$ cat config.mk
export PLATFORM = asap7
export DESIGN_NAME = keypad_scanner
export DESIGN_NICKNAME = d
export VERILOG_FILES = /design/src/rtl/keypad_pkg.sv /design/src/rtl/row_sync.sv /design/src/rtl/keypad_scanner.sv
export SDC_FILE = /design/constraint.sdc
export NUM_CORES = 1
export LEC_CHECK = 0
export BUFFER_PORTS_ARGS = -buffer_cell BUFx2_ASAP7_75t_R
export CAP_MARGIN = 20
export CORE_UTILIZATION = 35
export CORNER = TC
export DETAILED_ROUTE_END_ITERATION = 10
export GPL_ROUTABILITY_DRIVEN = 0
export GPL_TIMING_DRIVEN = 1
export PLACE_DENSITY = 0.52
export SLEW_MARGIN = 20
export SYNTH_ARGS = -nofsm -noshare
export SYNTH_HDL_FRONTEND = slang
export SYNTH_SLANG_ARGS = --single-unit
$ cat constraint.sdc
# times in ps, capacitances in fF
create_clock -name clk -period 370 [get_ports clk]
set_clock_uncertainty 10 [all_clocks]
set_input_delay 55.5 -clock clk [delete_from_list [all_inputs] [get_ports clk]]
set_output_delay 55.5 -clock clk [all_outputs]
set_load 2 [all_outputs]
$ cat src/rtl/keypad_pkg.sv
// Shared types and constants for the 4x4 keypad scanner.
package keypad_pkg;

   typedef enum logic [1:0] {
      SCAN     = 2'd0,
      DEBOUNCE = 2'd1,
      PRESSED  = 2'd2,
      RELEASE  = 2'd3
   } kstate_t;

   localparam logic [3:0] COL_INIT = 4'b1000;
   localparam logic [7:0] NO_KEY   = 8'h00;

   function automatic logic is_onehot(input logic [3:0] v);
      return (v != 4'b0000) && ((v & (v - 4'd1)) == 4'b0000);
   endfunction

   // Column walk is 1000 -> 0100 -> 0010 -> 0001 -> 1000.
   function automatic logic [3:0] rotate_col(input logic [3:0] c);
      return {c[0], c[3:1]};
   endfunction

endpackage

$ cat src/rtl/row_sync.sv
// Parameterized-width two-flop synchronizer with synchronous active-low reset.
module row_sync #(
   parameter int WIDTH = 4
) (
   input  logic             clk,
   input  logic             reset,
   input  logic [WIDTH-1:0] d,
   output logic [WIDTH-1:0] q
);

   logic [WIDTH-1:0] meta;

   always_ff @(posedge clk) begin
      if (!reset) begin
         meta <= '0;
         q    <= '0;
      end else begin
         meta <= d;
         q    <= meta;
      end
   end

endmodule

$ cat src/rtl/keypad_scanner.sv
// 4x4 keypad scanner with press/release debounce; presents {row,col} of the accepted key.
// Optional auto-repeat of key_valid while held is enabled by defining KEYPAD_REPEAT_EN.
module keypad_scanner #(
   parameter int SCAN_DIV        = 1000,
   parameter int DEBOUNCE_CYCLES = 50000,
   parameter int REPEAT_CYCLES   = 250000
) (
   input  logic       clk,
   input  logic       reset,
   input  logic [3:0] row,
   output logic [3:0] col,
   output logic [7:0] keypad_val,
   output logic       key_valid,
   output logic       key_held
);

   import keypad_pkg::*;

   localparam int SCW = $clog2(SCAN_DIV);
   localparam int DCW = $clog2(DEBOUNCE_CYCLES);
   localparam logic [SCW-1:0] SC_LAST   = SCW'(SCAN_DIV - 1);
   localparam logic [SCW-1:0] SC_SETTLE = SCW'(3);
   localparam logic [DCW-1:0] DC_LAST   = DCW'(DEBOUNCE_CYCLES - 1);

   generate
      if (SCAN_DIV < 4 || DEBOUNCE_CYCLES < 2 || REPEAT_CYCLES < 2) begin : g_bad_params
         $error("keypad_scanner: illegal parameter value");
      end
   endgenerate

   kstate_t        state, state_nxt;
   logic [SCW-1:0] sc, sc_nxt;
   logic [DCW-1:0] dc, dc_nxt;
   logic [7:0]     cand, cand_nxt;
   logic [3:0]     col_nxt;
   logic [7:0]     val_nxt;
   logic           valid_nxt, held_nxt;
   logic [3:0]     row_s;
   logic           match, watch_hit;

`ifdef KEYPAD_REPEAT_EN
   localparam int RCW = $clog2(REPEAT_CYCLES);
   localparam logic [RCW-1:0] RC_LAST = RCW'(REPEAT_CYCLES - 1);
   logic [RCW-1:0] rc, rc_nxt;
`endif

   row_sync #(.WIDTH(4)) u_row_sync (
      .clk   (clk),
      .reset (reset),
      .d     (row),
      .q     (row_s)
   );

   assign match     = ({row_s, col} == cand);
   assign watch_hit = |(cand[7:4] & row_s);

   always_ff @(posedge clk) begin
      if (!reset) state <= SCAN;
      else        state <= state_nxt;
   end

   always_comb begin
      state_nxt = state;
      case (state)
         SCAN:     if (sc >= SC_SETTLE && is_onehot(row_s)) state_nxt = DEBOUNCE;
         DEBOUNCE: if (!match)              state_nxt = SCAN;
                   else if (dc == DC_LAST)  state_nxt = PRESSED;
         PRESSED:  if (!watch_hit)          state_nxt = RELEASE;
         RELEASE:  if (watch_hit)           state_nxt = PRESSED;
                   else if (dc == DC_LAST)  state_nxt = SCAN;
         default:  state_nxt = SCAN;
      endcase
   end

   // Next values for the counters and registered outputs, keyed off the transition taken.
   always_comb begin
      sc_nxt    = sc;
      dc_nxt    = dc;
      cand_nxt  = cand;
      col_nxt   = col;
      val_nxt   = keypad_val;
      valid_nxt = 1'b0;
      held_nxt  = (state_nxt == PRESSED) || (state_nxt == RELEASE);
`ifdef KEYPAD_REPEAT_EN
      rc_nxt    = rc;
`endif
      case (state)
         SCAN: begin
            if (state_nxt == DEBOUNCE) begin
               cand_nxt = {row_s, col};
               dc_nxt   = '0;
               sc_nxt   = '0;
            end else if (sc == SC_LAST) begin
               sc_nxt  = '0;
               col_nxt = rotate_col(col);
            end else begin
               sc_nxt = sc + 1'b1;
            end
         end
         DEBOUNCE: begin
            if (state_nxt == SCAN) begin
               sc_nxt = '0;
            end else if (state_nxt == PRESSED) begin
               val_nxt   = cand;
               valid_nxt = 1'b1;
`ifdef KEYPAD_REPEAT_EN
               rc_nxt    = '0;
`endif
            end else begin
               dc_nxt = dc + 1'b1;
            end
         end
         PRESSED: begin
            if (state_nxt == RELEASE) begin
               dc_nxt = '0;
`ifdef KEYPAD_REPEAT_EN
               rc_nxt = '0;
            end else if (rc == RC_LAST) begin
               valid_nxt = 1'b1;
               rc_nxt    = '0;
            end else begin
               rc_nxt = rc + 1'b1;
`endif
            end
         end
         RELEASE: begin
            if (state_nxt == SCAN) begin
               col_nxt = rotate_col(col);
               sc_nxt  = '0;
            end else if (state_nxt == PRESSED) begin
`ifdef KEYPAD_REPEAT_EN
               rc_nxt = '0;
`endif
            end else begin
               dc_nxt = dc + 1'b1;
            end
         end
         default: begin
            sc_nxt = '0;
         end
      endcase
   end

   always_ff @(posedge clk) begin
      if (!reset) begin
         sc         <= '0;
         dc         <= '0;
         cand       <= NO_KEY;
         col        <= COL_INIT;
         keypad_val <= NO_KEY;
         key_valid  <= 1'b0;
         key_held   <= 1'b0;
`ifdef KEYPAD_REPEAT_EN
         rc         <= '0;
`endif
      end else begin
         sc         <= sc_nxt;
         dc         <= dc_nxt;
         cand       <= cand_nxt;
         col        <= col_nxt;
         keypad_val <= val_nxt;
         key_valid  <= valid_nxt;
         key_held   <= held_nxt;
`ifdef KEYPAD_REPEAT_EN
         rc         <= rc_nxt;
`endif
      end
   end

endmodule
==> run metrics <==
worst reg2reg setup slack 17 ps; DRT Pass-1 Iters 3; WP buf/inv 2; Port Buffers 19; Detailed Route WL 765 µm; hpwl dp 561 µm; Slew Limit Fails 0; Hold Path Cell Cnt 3; worst-path maximum fanout 40; Hold Path Origin row[3]; area grow syn2layout 12.8%; hold buffers post-CTS 0; GRT Overall Usage 5.69%; outcome complete, no violations; Mapped Nets 339; Post-Syn Instances 333; most frequent cells in the layout DFFHQNx1 (57), INVx1 (50), OA211x2 (35), BUFx2 (26), AND2x2 (19); compound-cell area share of the yosys netlist 25.0%; vias per cell 6.54; crit path capture type flop; Setup Buffers After CTS 0; Min-Delay Endpoint u_row_sync.meta[3]; top-area cell type share of the netlist area 38.9%; leading post-synthesis cells by cell area DFFHQNx1 (39%), OA211x2 (9.6%), INVx1 (5.1%); Pleak 46.9 nW; final antenna-violating net count 0; drt drc 0; largest net degree at the start of global routing 41; Die Height 13.0 µm; share of cells above drive strength 1 38.4%; Placed Area 46.1 µm²; Setup Viol. Count Final 0; PostCTS Resize Cnt 0; die span in x 13.0 µm; Fillers 566; CP delay by family, top compound AO/OA/AOI/OAI gates; footprint of the multi-input gates 22.5 µm²; Worst Setup Start Kind flop; Starting Density 35.9%; DP Worst Slack 28.6 ps; H-tree depth 3; wire per inst 1.72 µm; CTS tree done; post-route cell area 48.2 µm²; RR Startpoint state[0]; Overflow after GRT 0; Worst-path clk slew 19 ps; register area share after synthesis 38.9%; register area 16.6 µm²; setup_tns 0 ps; CTS buffer count 9; # IOs 20; min Tclk post-route 353 ps; Critical Path Max Stage Delay 71 ps; Synth Register Bits 57; Distinct cells, synth 28; hold crit path type in -> reg; critical path, cell by cell INVx1, AND3x1, AO31x2, AOI211x1, BUFx6f, OA211x2, OA21x2; vias in the first global route 2,659; Mean Syn Cell Area 0.128 µm²; path depth of the worst reg2reg path 7; commonest non-fill, non-tap cell in the layout DFFHQNx1; Worst Tran Pin Value 103 ps; max cap viols 0; DR iter-0 viols 68; post-synthesis simple-gate area fraction 23.9%; vias 2,909; xor/xnor cell area share of the yosys netlist 3.76%; global-route wire length before repair 1220 µm; diode count 0; Layout Nets 366; Slowest-stage cell, CP DFFHQNx1; Max clock buf depth 2; f_max 2830 MHz; Pwr Density 7550 nW/µm²; # rows 40; setup ws final 17.2 ps; WS Path Type reg -> reg; Reg2Reg Capture Point sc[4]; CP required 416 ps; Rel. slew slack 67.8%; YS warnings 1; area leader, netlist DFFHQNx1; Critical Path AT 399 ps; Adder-Cell Fraction of Synth Area 0%; Worst-Skew Late Latency 61 ps; die area 170 µm²; Root Driver BUFx4; maximum VDD drop 0.00271 V; area of the core 119 µm²; hold slack 19.4 ps; mapped cell area 42.7 µm²; largest family of logic cells by synthesized area compound AO/OA/AOI/OAI gates; Final Hold Viols 0; fin crit share 95.3%; RSZ-0062 raised after global routing no; # clock sinks 57
-- worst reg2reg max path, stage delays in order, from the launching register on --
cell,delay [ps]
DFFHQNx1,71
INVx1,42
AND3x1,40
AO31x2,28
AOI211x1,22
BUFx6f,32
OA211x2,80
OA21x2,24
-- logic make-up (layout without fill, tap and decap cells) --
group / count (synthesis) / count (layout)
XOR/XNOR: 10 / 10
AO/OA/AOI/OAI: 88 / 88
AND/OR/NAND/NOR: 109 / 109
buffers and inverters: 69 / 101
flip-flops: 57 / 57
-- where the power goes --
group,internal (W),switching [W],total [W],leakage (nW)
sequential,0.000187,0.00000516,0.000192,12.5
combinational,0.0000134,0.0000130,0.0000264,32.3
clock,0.0000798,0.0000652,0.000145,2.11
total,0.000280,0.0000833,0.000363,46.9
-- metal layers --
layer,part of all wire (%),vias up,GRT usage [%],routed length (µm)
M7,0,-,0,0
M4,5.8,23,2.19,44
M6,0,0,0,0
M3,46,93,10.2,350
M1,-,1213,-,-
M5,2.5,0,1.75,19
M2,46,1580,13.8,350
-- through the flow --
stage | util (%) | cells | power, W
after detailed placement | 38.8 | 425 | 0.000225
final | 40.5 | 445 | 0.000363
after CTS | 40.2 | 441 | 0.000366
after global routing | 40.5 | 445 | 0.000374
after global placement | 38.8 | 425 | 0.000225
after floorplan | - | 333 | 0.000222
-- worst max-delay path by stage --
stage / from / to / depth (start not counted)
6_report: state[0] / sc[4] / 7
5_1_grt: state[0] / sc[4] / 7
4_1_cts: dc[2] / dc[15] / 6
3_5_place_dp: dc[1] / dc[15] / 6
3_3_place_gp: dc[1] / dc[15] / 6
2_1_floorplan: dc[0] / dc[15] / 6
-- cells in the mapped netlist (all sizes together) --
| cell type | instances |
|---|---|
| AO221 | 1 |
| AOI221 | 1 |
| AND3 | 10 |
| DFFHQN | 57 |
| AO21 | 14 |
| AND2 | 19 |
| AOI211 | 2 |
| OAI22 | 3 |
| OA211 | 35 |
| OR2 | 7 |
| NOR3 | 3 |
| OR5 | 4 |
| NOR2 | 14 |
| AO211 | 2 |
| AO31 | 1 |
| NAND2 | 16 |
| INV | 50 |
| XNOR2 | 10 |
| OA31 | 3 |
| AND4 | 13 |
| OA21 | 11 |
| OR4 | 10 |
| BUF | 19 |
| AOI21 | 4 |
| AO32 | 2 |
| OAI21 | 9 |
| OR3 | 13 |
-- layout make-up --
type | count | area share (%)
clock buffer | 15 | 3.45
timing repair buffer | 35 | 5.78
inverter | 50 | 4.54
clock inverter | 1 | 0.151
sequential | 57 | 34.5
tap | 80 | 4.84
multi-input combinational | 207 | 46.7
-- registers in the layout, summed over array words and instances, names as in the netlist --
signal           cells
dc                  16
sc                  10
cand                 8
keypad_val           8
col                  4
u_row_sync.meta      4
u_row_sync.q         4
state                2
key_valid            1
No activity file was read; power rests on OpenSTA's default activity.
